## config.mk

```make
export PLATFORM = asap7
export DESIGN_NAME = conf_frame_ctrl
export DESIGN_NICKNAME = d
export VERILOG_FILES = /design/src/rtl/conf_frame_ctrl_pkg.sv /design/src/rtl/conf_frame_ctrl_tmo.sv /design/src/rtl/conf_frame_ctrl.sv
export SDC_FILE = /design/constraint.sdc
export NUM_CORES = 1
export LEC_CHECK = 0
export ABC_CLOCK_PERIOD_IN_PS = 190
export BUFFER_PORTS_ARGS = -buffer_cell BUFx2_ASAP7_75t_R
export CAP_MARGIN = 5
export CORE_UTILIZATION = 55
export CORNER = BC
export CTS_BUF_LIST = BUFx4_ASAP7_75t_R BUFx8_ASAP7_75t_R
export DETAILED_ROUTE_END_ITERATION = 8
export HOLD_SLACK_MARGIN = 8.0
export PLACE_DENSITY = 0.92
export SLEW_MARGIN = 20
export SYNTH_ARGS = -nofsm -noshare
export SYNTH_HDL_FRONTEND = slang
export SYNTH_SLANG_ARGS = --single-unit
```

## constraint.sdc

```tcl
# times in ps, capacitances in fF
create_clock -name clk -period 190 [get_ports clk]
set_clock_uncertainty 10 [all_clocks]
set_input_delay 9.5 -clock clk [delete_from_list [all_inputs] [get_ports clk]]
set_output_delay 9.5 -clock clk [all_outputs]
set_load 1 [all_outputs]
```

## src/rtl/conf_frame_ctrl_pkg.sv

```systemverilog
// Shared definitions for the configuration frame controller: parameter
// indices, frame constants, FSM state encodings and width helper.
package conf_pkg;

   function automatic int width(input int max_val);
      return (max_val < 2) ? 1 : $clog2(max_val + 1);
   endfunction

   localparam int CONF_PAR_MAX     = 255;
   localparam int PAR_W            = width(CONF_PAR_MAX);
   localparam int NUM_PAR          = 5;
   localparam int CONF_DEF         = 0;
   localparam int BYTE_TIMEOUT_DEF = 1040;
   localparam logic [7:0] SYNC_BYTE_DEF = 8'hA5;

   // 0 ref_gen, 1 phase_shift, 2 ocd_lvl, 3 inter_freq, 4 inter_duty
   typedef enum logic [2:0] {
      CONF_PAR_0 = 3'd0,
      CONF_PAR_1 = 3'd1,
      CONF_PAR_2 = 3'd2,
      CONF_PAR_3 = 3'd3,
      CONF_PAR_4 = 3'd4
   } conf_par_e;

   typedef logic [NUM_PAR-1:0][PAR_W-1:0] conf_arr_t;

   localparam logic [1:0] IDLE    = 2'd0;
   localparam logic [1:0] PAYLOAD = 2'd1;
   localparam logic [1:0] CHECK   = 2'd2;
   localparam logic [1:0] PENDING = 2'd3;

endpackage

```

## src/rtl/conf_frame_ctrl_tmo.sv

```systemverilog
// Loadable down-counter timeout: clr reloads, en counts, exp flags the
// cycle in which an enabled count passes zero.
module frame_tmo #(
   parameter int LOAD = 1039,
   parameter int W    = $clog2(LOAD + 1)
) (
   input  logic clk,
   input  logic rst,
   input  logic clr,
   input  logic en,
   output logic exp
);

   logic [W-1:0] cnt;

   always_ff @(posedge clk) begin
      if (rst || clr)
         cnt <= W'(LOAD);
      else if (en)
         cnt <= (cnt == '0) ? W'(LOAD) : cnt - W'(1);
   end

   assign exp = en && !clr && (cnt == '0);

endmodule

```

## src/rtl/conf_frame_ctrl.sv

```systemverilog
// Frame parser for UART-delivered configuration: SYNC, 5 params, XOR check;
// the new set is committed atomically only while the core is idle.
module conf_frame_ctrl
   import conf_pkg::*;
#(
   parameter logic [7:0] SYNC_BYTE    = SYNC_BYTE_DEF,
   parameter int         BYTE_TIMEOUT = BYTE_TIMEOUT_DEF
) (
   input  logic            clk,
   input  logic            rst,
   input  logic [7:0]      rx_data,
   input  logic            rx_valid,
   input  logic            core_idle,
   output conf_arr_t       conf,
   output logic            conf_upd,
   output logic            busy,
   output logic            err_sync,
   output logic            err_crc,
   output logic            err_tmo,
   output logic            err_busy
);

   localparam logic [2:0] IDX_LAST = 3'(NUM_PAR - 1);

   logic [1:0] state, state_nxt;
   logic [2:0] idx;
   logic [7:0] acc;
   conf_arr_t  shadow;
   logic       in_frame, tmo_exp;

   assign in_frame = (state == PAYLOAD) || (state == CHECK);

   // A byte arriving in the expiry cycle reloads the counter, so it wins.
   frame_tmo #(.LOAD(BYTE_TIMEOUT - 1)) u_tmo (
      .clk (clk),
      .rst (rst),
      .clr (!in_frame || rx_valid),
      .en  (in_frame && !rx_valid),
      .exp (tmo_exp)
   );

   always_comb begin
      state_nxt = state;
      case (state)
         IDLE:    if (rx_valid && rx_data == SYNC_BYTE) state_nxt = PAYLOAD;
         PAYLOAD: begin
            if (rx_valid && idx == IDX_LAST) state_nxt = CHECK;
            else if (tmo_exp)                state_nxt = IDLE;
         end
         CHECK: begin
            if (rx_valid)     state_nxt = (rx_data == acc) ? PENDING : IDLE;
            else if (tmo_exp) state_nxt = IDLE;
         end
         PENDING: if (core_idle) state_nxt = IDLE;
         default: state_nxt = IDLE;
      endcase
   end

   always_ff @(posedge clk) begin
      if (rst) begin
         state    <= IDLE;
         idx      <= '0;
         acc      <= '0;
         shadow   <= '0;
         conf     <= {NUM_PAR{PAR_W'(CONF_DEF)}};
         conf_upd <= 1'b0;
         busy     <= 1'b0;
         err_sync <= 1'b0;
         err_crc  <= 1'b0;
         err_tmo  <= 1'b0;
         err_busy <= 1'b0;
      end else begin
         state    <= state_nxt;
         busy     <= (state_nxt != IDLE);
         err_sync <= (state == IDLE) && rx_valid && (rx_data != SYNC_BYTE);
         err_crc  <= (state == CHECK) && rx_valid && (rx_data != acc);
         err_tmo  <= tmo_exp;
         err_busy <= (state == PENDING) && rx_valid;
         conf_upd <= (state == PENDING) && core_idle;

         if (state == IDLE && rx_valid && rx_data == SYNC_BYTE) begin
            idx <= '0;
            acc <= '0;
         end
         // Sync-valued payload bytes are plain data; no resync mid-frame.
         if (state == PAYLOAD && rx_valid) begin
            shadow[idx] <= PAR_W'(rx_data);
            acc         <= acc ^ rx_data;
            if (idx != IDX_LAST) idx <= idx + 3'd1;
         end
         if (state == PENDING && core_idle)
            conf <= shadow;
      end
   end

endmodule

```

# Word-level counts from Yosys, hierarchy flattened
# Index checks and enable logic that the tools add are counted.
[totals]
reg_bits = 110
output_inout_bits = 46
elab_cells = 74
[op_classes]
n_addsub = 2
magnitude_cmp = 2
n_eq_ne = 9
mux = 16
bitwise_logic = 1
n_reduce_logical = 24
[op_table]
columns = ["op", "count"]
rows = [
  ["bitwise mux 40 bit", 1],
  ["demux 8 bit (select 3 bit)", 1],
  ["2-to-1 mux 8 bit", 3],
  ["logical AND 1 bit", 14],
  ["2-to-1 mux 2 bit", 6],
  ["logical NOT 11 bit", 1],
  ["2-to-1 mux 11 bit", 1],
  ["subtractor 11 x 1 -> 11 bit, second input constant", 1],
  ["2-to-1 mux 3 bit", 3],
  ["== test 8 bit", 1],
  ["== test 8 bit, second input constant", 1],
  ["inequality test 8 bit", 1],
  ["inequality test 8 bit, second input constant", 1],
  ["case mux 2 bit (4 select lines)", 1],
  ["bitwise XOR 8 bit", 1],
  ["== test 2 bit, second input constant", 2],
  ["< comparator 3 x 4 -> 1 bit, second input constant", 1],
  ["nonzero test 2 bit", 2],
  ["adder 3 x 1 -> 3 bit, second input constant", 1],
  ["== test 3 bit, second input constant", 1],
  ["greater-or-equal comparator 3 x 1 -> 1 bit, second input constant", 1],
  ["logical NOT 1 bit", 3],
  ["logical OR 1 bit", 3],
  ["inequality test 3 bit, second input constant", 1],
  ["other kinds (2)", 2],
]

# Logic depth before layout (Yosys ltp)
# Gate-level depths: netlist of run 1.
[logic_depth]
word_depth = 11
mapped_depth = 9
depth_no_buf = 5

# Cells and area by module
# From an unflattened synthesis of run 1, not the netlist that was laid out.
[unflattened]
hier_cells = 549
area_unflattened_um2 = 71.194
[modules_own_cells]
columns = ["mod", "instances", "cells_each", "area_each_um2", "seq_area_each_um2"]
rows = [
  ["conf_frame_ctrl", 1, 498, 63.627, 28.868],
  ["frame_tmo", 1, 51, 7.567, 3.208],
]

# Worst setup path after synthesis of run 1
# No wires, ideal clock.
[synth_path]
path_type = "register -> register"
from = "register state[1]"
to = "register shadow[28] in the netlist's numbering"
setup_time_ps = 15.2
arrival_time_ps = 177.2
t_required_ps = 164.8
setup_slack_ps = -12.4
path_stages_with_launch = 10
n_path_buf = 4
period_less_slack_ps = 202.4
path_cell_list = "DFFHQNx1 -> BUFx6f -> NAND2x2 -> BUFx6f -> OR4x1 -> OR2x2 -> BUFx6f -> BUFx12f -> NAND2x1 -> OA211x2"
[synth_via]
elab_chain_cells = 2
[synth_lines]
columns = ["item", "line_no", "text"]
rows = [
  ["from (decl)", "conf_frame_ctrl.sv:25", "logic [1:0] state, state_nxt;"],
  ["from (signal assigned)", "conf_frame_ctrl.sv:73", "state <= state_nxt;"],
  ["== test 2 x 1 -> 1 bit", "conf_frame_ctrl.sv:86", "if (state == PAYLOAD && rx_valid) begin"],
  ["logical AND 1 bit", "conf_frame_ctrl.sv:86", ""],
  ["to (signal, indexed assignment)", "conf_frame_ctrl.sv:87", "shadow[idx] <= PAR_W'(rx_data);"],
  ["to (decl)", "conf_frame_ctrl.sv:28", "conf_arr_t shadow;"],
]
# No other way between the ends.
# A chain may end at the register's enable or synchronous reset.

# Worst setup path after layout of run 1
[layout_path]
from = "register state[1]"
to = "register shadow[24] in the netlist's numbering"
# Same word-level chain as after synthesis.

==> results of run 1 <==
-- sequential cells by signal, indices dropped and copies added (netlist names) --
signal     flops
acc            8
busy           1
conf          40
conf_upd       1
err_busy       1
err_crc        1
err_sync       1
err_tmo        1
idx            3
shadow        40
state          2
u_tmo.cnt     11
-- worst min-delay path, delay by kind of cell --
kind                   cells  cell delay [ps]
AND/OR/NAND/NOR            1               10
buffers and inverters      3               63
-- how the worst max path moves through the flow --
stage / startpoint / slack, ps / to / cells past startpoint
4_1_cts: state[0] / 4 / shadow[35] / 5
3_3_place_gp: state[0] / 6 / busy / 5
5_1_grt: state[1] / 0.3 / shadow[24] / 5
6_report: state[1] / 6 / shadow[24] / 5
2_1_floorplan: state[1] / -12 / shadow[28] / 9
3_5_place_dp: state[0] / 3 / busy / 5
-- through the flow --
step                      util [%]  TNS, ps  area, um2  instances
after detailed placement      61.3        0       76.6        671
after floorplan                  -    -28.9       70.9        545
after global routing          65.0        0       81.2        721
final                         65.0        0       81.2        721
after CTS                     64.9        0       81.1        721
after global placement        61.3        0       76.6        671
-- what timing repair did --
action,4_1_cts,5_1_grt
hold buffers,34,0
gates resized for setup,0,2
setup endpoints to repair,0,8
endpoints found under the hold margin,67,0
-- logic make-up (layout without fill, tap and decap cells) --
logic type      count (synthesis)  in the layout  synth area share [%]
compound gates                166            166                  25.5
xor+xnor                       15             15                  3.41
buf+inv                       149            243                  12.0
flops                         110            110                  45.5
simple gates                  105            105                  13.6
-- where the power goes --
| part | internal (mW) | switching [mW] |
|---|---|---|
| sequential | 0.866 | 0.000309 |
| combinational | 0.0287 | 0.0398 |
| clock | 0.200 | 0.291 |
-- cell type report --
type                            count  area (um2)  share of cell area [%]
Sequential cell                   110        32.1                    39.5
Timing Repair Buffer              125        10.2                    12.6
Inverter                          102        4.46                    5.49
Multi-Input combinational cell    286        30.0                    37.0
Tap cell                           82        2.39                    2.94
Clock inverter                      3       0.539                   0.664
Clock buffer                       13        1.47                    1.81
-- metal layers --
metal,part of all wire [%],up-vias,track usage (%)
M7,0,-,0
M6,0,0,0
M5,2.3,0,2.09
M4,11,43,3.16
M3,51,290,19.0
M2,35,2569,19.9
M1,-,1984,-
-- placed cells by master, fill, tap and decap left out, types with 3 or more instances in the layout --
master / synthesis / final
DFFHQNx1: 110 / 109
INVx1: 102 / 102
BUFx2: 35 / 91
OA211x2: 82 / 82
AO21x1: 50 / 50
NAND2x1: 37 / 36
BUFx3: 7 / 24
AND3x1: 20 / 19
OA21x2: 15 / 15
AOI21x1: 14 / 14
BUFx4: 0 / 11
OR3x1: 10 / 10
AND2x2: 10 / 10
BUFx6f: 3 / 10
XOR2x2: 8 / 8
XNOR2x2: 7 / 7
OR4x1: 6 / 6
OR2x2: 6 / 6
NOR2x1: 6 / 6
AND4x1: 5 / 4
AND5x1: 3 / 3
==> impl_metrics.ini, run 1 <==
[power]
power_mw = 1.43
powerDensity_mw_per_mm2 = 17600
leakagePower_nw = 57.6
ir_worst_vdd_uv = 13900

[worst_setup_path]
cp-end-kind = register
regToRegEndpoint = shadow[24]
path_cells = NAND2x2, OR4x1, OR2x2, NAND2x1, OA211x2
cp_max_fo = 17
crit_type = register to register
required_ps = 222
critical_path.startpoint_type = register
cpLargestDelayFamily = simple AND/OR/NAND/NOR gates
r2r_start = state[1]
r2r_setup_slack_ps = 6
cp_data_arrival_time_ps = 216
cp_slowest_cell = DFFHQNx1
critPathBufInv = 0
rr_worst_depth = 5
cpPeakStageDelay_ps = 51

[floorplanning]
dieArea_um2 = 177
core_um2 = 125
die_x_um = 13.3
start_util_pct = 56.4
die_h_um = 13.3
pin_count = 58
placementRows = 41

[routing]
wl_m4_um = 144
drtIter0Drc = 154
wl_m3_um = 643
drtAntennaViolNets = 0
drt_wl_total_um = 1270
via_per_inst = 6.78
route.detailed.drc = 0
vias = 4886
wl_m2_um = 448
detail_route.first_pass.iterations = 4
wire_per_inst_um = 1.76

[synthesis]
yosys-top-cells-area = DFFHQNx1, OA211x2, INVx1
syn_area_um2 = 70.5
ys_warn_count = 1
ys_ff_latch = 110
synth.distinct_cells = 29
synthCells = 545
avgSynthCellArea_um2 = 0.129
yosysSeqAreaShare_pct = 45.5
ys_top_cells_by_count = DFFHQNx1, INVx1, OA211x2
yosysMostFrequentCell = DFFHQNx1
synth_flop_cell = DFFHQNx1
synth_top_area_cell = DFFHQNx1
ys_async_sr_fraction_pct = 0
synth_top_area_share_pct = 45.5
synth_nets = 557

[place]
pre_cts_slack_ps = 2.79
port_buffers = 57
gp_congestion = 0.531
hpwlAfterDp_um = 880

[timing]
relSlewSlack_pct = 77.2
setup_viol = 0
max_freq_mhz = 5450
rsz0062_at_grt = no
hold_violations = 0
slew_viol_final = 0
fin_crit_sh_pct = 96.6
holdWs_ps = 11.2
setup_slack_ps = 6.49
finalCriticalPeriod_ps = 184
tightest_slew_ps = 72.9

[clocking]
cts_setup_buffers = 0
root_buffer = BUFx4
clk_pin_slew_ps = 22
htreeDepth = 3
numCtsBuffers = 9
cts.sinks = 110
clk_latency_ps = 50
clockBufferDepth = 2
cts_tree = built

[status]
status = complete, no violations

[finish]
n_fill_cell = 574
drive_above_1_share_pct = 43.2
syn_to_final_growth_pct = 15.2
nets = 646
diodes = 0

[global_route]
grt_use_total_pct = 9.06
grt_max_degree = 52
grt_pass1_vias = 4612
grt_overflow_total = 0
grt_pass1_wl_um = 2120

[hold_path]
whs_path_depth = 4
holdCritPathClass = primary input to register
whs_endpoint = conf_upd
holdCritStartpoint = core_idle

[job]
max-cap-violations = 0
No activity file was read; power rests on OpenSTA's default activity.
==> inputs of run 2 (changes only) <==
==> constraint.sdc (replaced) <==
# times in ps, capacitances in fF
create_clock -name clk -period 190 [get_ports clk]
set_clock_uncertainty 10 [all_clocks]
set_input_delay 57 -clock clk [delete_from_list [all_inputs] [get_ports clk]]
set_output_delay 57 -clock clk [all_outputs]
set_load 1 [all_outputs]
==> impl_metrics.ini, run 2 (synthesis results as in run 1) <==
[timing]
hold_violations = 0
setup_viol = 1
fin_crit_sh_pct = 100
rsz0062_at_grt = yes
tns_ps = -0.166
max_freq_mhz = 5260
tightest_slew_ps = 47.0
holdWs_ps = 17.1
slew_viol_final = 0
relSlewSlack_pct = 85.3
finalCriticalPeriod_ps = 190
setup_slack_ps = -0.166

[place]
gp_congestion = 0.529
hpwlAfterDp_um = 945
port_buffers = 57
dpl-instance-area_um2 = 78.4

[worst_setup_path]
critical_path.startpoint_type = register
required_ps = 222
rr_worst_depth = 6
startpoint = state[1]
crit_type = register to register
r2r_start = state[1]
cp_max_fo = 16
r2r_setup_slack_ps = -0.2
endpoint = shadow[5]
regToRegEndpoint = shadow[5]
cp-end-kind = register
cp_data_arrival_time_ps = 223

[power]
seqPwrFrac_pct = 61.3
combPwrFrac_pct = 4.5
p_sw_mw = 0.370
ir_worst_vdd_uv = 10700
leakagePower_nw = 57.7
p_int_mw = 1.04
powerDensity_mw_per_mm2 = 17400
clockPowerShare_pct = 34.1
swShare_pct = 26.2

[clocking]
root_buffer = BUFx4
clk_pin_slew_ps = 26
clk_latency_ps = 52
clockBufferDepth = 2
numCtsBuffers = 9
htreeDepth = 3
cts_tree = built
cts_setup_buffers = 0
cts.sinks = 110

[status]
violations = negative setup slack
status = complete, but fails checks

[global_route]
grt_pass1_vias = 4607
grt_use_total_pct = 9.15
grt_pass1_wl_um = 2150
grt_overflow_total = 0
grt_max_degree = 61

[floorplanning]
dieArea_um2 = 177
start_util_pct = 56.4
placementRows = 41
die_x_um = 13.3
die_h_um = 13.3
pin_count = 58
core_um2 = 125

[hold_path]
holdCritPathClass = primary input to register

[routing]
detail_route.first_pass.iterations = 4
drtIter0Drc = 103
route.detailed.drc = 0
wire_per_inst_um = 1.84
vias = 4942
drtAntennaViolNets = 0
via_per_inst = 6.98
drt_wl_total_um = 1300

[finish]
fin_area_um2 = 81.1
diodes = 0
drive_above_1_share_pct = 42.2
final_cell_mix = DFFHQNx1, INVx1, OA211x2, BUFx2, AO21x1
mostFrequentLayoutCell = DFFHQNx1
reg_top3 = conf (40), shadow (40), u_tmo.cnt (11)
post-route-util_pct = 64.9
n_fill_cell = 553
nets = 633
syn_to_final_growth_pct = 15.1

[job]
max-cap-violations = 0
run 2: final cells by class:
cell class | instances | area, um2 | share of cell area (%)
well taps | 82 | 2.39 | 2.95
repair buffers | 112 | 9.52 | 11.7
multi-input cells | 286 | 30.1 | 37.2
flip-flops and latches | 110 | 32.1 | 39.6
inverters | 102 | 4.46 | 5.50
clock buffers | 9 | 0.919 | 1.13
clock inverters | 7 | 1.56 | 1.92
run 2: metrics by stage:
stage	power, mW	setup slack (ps)	instances
2_1_floorplan	0.956	-14.4	545
3_3_place_gp	0.965	-17.1	690
3_5_place_dp	0.966	-21.0	690
4_1_cts	1.41	3.78	707
5_1_grt	1.44	-2.88	708
6_report	1.41	-0.166	708
run 2: how the worst min path moves through the flow:
| stage | start | end | slack [ps] | depth (start not counted) |
|---|---|---|---|---|
| after detailed placement | u_tmo.cnt[10] | err_tmo | 33 | 1 |
| after global routing | core_idle | conf_upd | 14 | 2 |
| after floorplan | u_tmo.cnt[10] | err_tmo | 31 | 1 |
| after CTS | core_idle | conf_upd | 15 | 2 |
| final | core_idle | conf_upd | 17 | 2 |
| after global placement | u_tmo.cnt[10] | err_tmo | 33 | 1 |
run 2: layer usage:
| layer | track usage [%] | routed length, um | part of all wire (%) |
|---|---|---|---|
| M2 | 19.8 | 471 | 36 |
| M6 | 0 | 0 | 0 |
| M7 | 0 | 0 | 0 |
| M4 | 2.82 | 123 | 9.4 |
| M5 | 2.41 | 37 | 2.8 |
| M3 | 19.5 | 672 | 52 |
run 2: repair_timing:
action | CTS | global route
pin swaps | 0 | 4
gates resized for setup | 2 | 2
endpoints found under the setup margin | 16 | 22
hold endpoints to repair | 1 | 0
cloned | 0 | 1
hold buffers | 1 | 0
run 2: critical path, stage by stage, from the launching register on:
cell	delay (ps)
DFFHQNx2	56
NAND2x2	12
OR2x2	22
OR4x1	28
BUFx6f	19
NAND2x1	10
OA211x2	20
run 2: power groups by stage:
stage | clock network [mW] | registers [mW] | logic, mW
3_5_place_dp | 0 | 0.902 | 0.0630
3_3_place_gp | 0 | 0.902 | 0.0623
6_report | 0.482 | 0.867 | 0.0642
4_1_cts | 0.484 | 0.866 | 0.0637
2_1_floorplan | 0 | 0.902 | 0.0536
5_1_grt | 0.509 | 0.867 | 0.0664
==> inputs of run 3 (changes only) <==
Settings changed: ABC_AREA from default to 1.
==> impl_metrics.ini, run 3 <==
[floorplanning]
placementRows = 41
pin_count = 58
dieArea_um2 = 178
die_h_um = 13.4
start_util_pct = 56.7
die_x_um = 13.4
core_um2 = 125

[timing]
finalCriticalPeriod_ps = 190
relSlewSlack_pct = 76.5
tightest_slew_ps = 75.3
setup_viol = 0
fin_crit_sh_pct = 99.9
setup_slack_ps = 0.156
hold_violations = 0
rsz0062_at_grt = yes
max_freq_mhz = 5270
slew_viol_final = 0

[finish]
post-route-util_pct = 67.9
reg_top3 = conf (40), shadow (40), u_tmo.cnt (11)
nets = 669
diodes = 0
mostFrequentLayoutCell = DFFHQNx1
final_cell_mix = DFFHQNx1, INVx1, NAND2x1, BUFx3
layoutNonFillerInstCount = 744
drive_above_1_share_pct = 40.9
fin_area_um2 = 84.8
n_fill_cell = 537
syn_to_final_growth_pct = 19.6

[global_route]
grt_overflow_total = 0
grt_use_total_pct = 8.88
grt_pass1_vias = 4576
top_usage_layer = M2
grt_pass1_wl_um = 2090
m3_usage_pct = 19.0
grt_use_m4_pct = 2.28
grtUsagem2_pct = 19.1
grt_max_degree = 43

[clocking]
cts.sinks = 110
htreeDepth = 3
numCtsBuffers = 9
clk_pin_slew_ps = 25
clockBufferDepth = 2
cts_tree = built
clk_latency_ps = 51
root_buffer = BUFx4

[routing]
via_per_inst = 6.39
wl_m3_um = 693
vias = 4755
drtAntennaViolNets = 0
wl_m4_um = 127
drt_wl_total_um = 1320
drtIter0Drc = 159
wire_per_inst_um = 1.77
detail_route.first_pass.iterations = 4
wl_m2_um = 464
route.detailed.drc = 0

[synthesis]
yosys.area_share.simple_pct = 19.2
synth_xor_area_share_pct = 2.72
syn_area_um2 = 70.9
yosys-top-cells-area = DFFHQNx1, OA211x2, NAND2x1
synthCells = 549
synth_compound_area_share_pct = 21.4
avgSynthCellArea_um2 = 0.129
synth_top_area_cell = DFFHQNx1
ys_async_sr_fraction_pct = 0
synth_fa_ha_area_share_pct = 0
synth_flop_cell = DFFHQNx1
yosysMostFrequentCell = DFFHQNx1
synth.distinct_cells = 27
synth_top_area_share_pct = 45.3
ys_ff_latch = 110
ys_warn_count = 1
yosysSeqAreaShare_pct = 45.3
ys_top_cells_by_count = DFFHQNx1, INVx1, NAND2x1
synth_nets = 561
synth_comb_area_leader = compound AO/OA/AOI/OAI gates

[worst_setup_path]
required_ps = 223
crit_type = register to register
cpPeakStageDelay_ps = 55
critPathBufInv = 3
cpLargestDelayFamily = flip-flops
cp_slowest_cell = DFFHQNx2
cp-end-kind = register
critical_path.startpoint_type = register
path_cells = INVx2, NAND2x1, INVx2, NAND2x2, BUFx10, NAND2x1, OA211x2
cp_max_fo = 37
cp_data_arrival_time_ps = 223

[hold_path]
holdCritPathClass = primary input to register

[power]
powerDensity_mw_per_mm2 = 16700
leakagePower_nw = 59.6
ir_worst_vdd_uv = 9950

[place]
dp.cells = 711
gp_congestion = 0.542
port_buffers = 57
hpwlAfterDp_um = 909
pre_cts_slack_ps = -13.9
dpl-instance-area_um2 = 80.6

[status]
status = complete, no violations

[job]
max-cap-violations = 0
## run 3: cell count changes after synthesis, sizes merged, moves of 6 or more
cell,delta
XNOR2,-7
AND3,-11
OA211,-24
OAI21,+14
NOR2,+36
NAND2,+35
OR2,-6
OR3,-10
AOI211,+7
AO21,-36
INV,+10
BUF,-12
OA21,+6
## run 3: repair_timing
item                                    4_1_cts  5_1_grt
pin swaps                                     1        3
cloned                                        0        1
endpoints found under the setup margin       22       69
setup buffers                                 3       13
resized for setup                             2        6
hold buffers                                  0        0
## run 3: cells by family after synthesis
| kind of cell | Yosys count |
|---|---|
| AO/OA/AOI/OAI | 132 |
| XOR/XNOR | 12 |
| buffers and inverters | 147 |
| flip-flops | 110 |
| AND/OR/NAND/NOR | 148 |
## run 3: routing by layer
| layer | share of wire [%] | vias up |
|---|---|---|
| M5 | 2.3 | 0 |
| M6 | 0 | 0 |
| M1 | - | 1943 |
| M2 | 35 | 2525 |
| M4 | 9.7 | 40 |
| M7 | 0 | - |
| M3 | 53 | 247 |
## run 3: final cells by class
class	count	area, um2	share of cell area, %
multi-input cells	292	31.3	37.0
inverters	112	5.02	5.91
clock buffers	10	1.02	1.20
well taps	82	2.39	2.82
flip-flops and latches	110	32.1	37.9
repair buffers	132	11.6	13.7
clock inverters	6	1.28	1.51
## run 3: through the flow
step	total power, mW	TNS [ps]	hold WS (ps)
6_report	1.41	0	22.3
5_1_grt	1.44	-13.7	20.5
4_1_cts	1.41	0	20.1
3_5_place_dp	0.970	-470	26.4
3_3_place_gp	0.969	-401	26.2
2_1_floorplan	0.953	-197	25.1
## run 3: worst register-to-register path: stages, from the launching register on
cell and delay (ps):
DFFHQNx2 55, INVx2 14, NAND2x1 12, INVx2 11, NAND2x2 10, BUFx10 23, NAND2x1 26, OA211x2 21
## run 3: worst paths after layout
path,endpoint,start,cells past startpoint,slack [ps]
hold / removal,idx[2],rst,3,22
setup reg to reg,conf[16],state[1],7,0.2
hold reg to reg,shadow[19],shadow[19],1,27
setup / recovery,conf[16],state[1],7,0.2
## run 3: power breakdown
group	leakage [nW]	internal, mW	total (mW)	switching, mW
Combinational	40.3	0.0285	0.0683	0.0397
Clock	1.28	0.157	0.477	0.321
Sequential	18.0	0.866	0.866	0.000313
Total	59.6	1.05	1.41	0.361
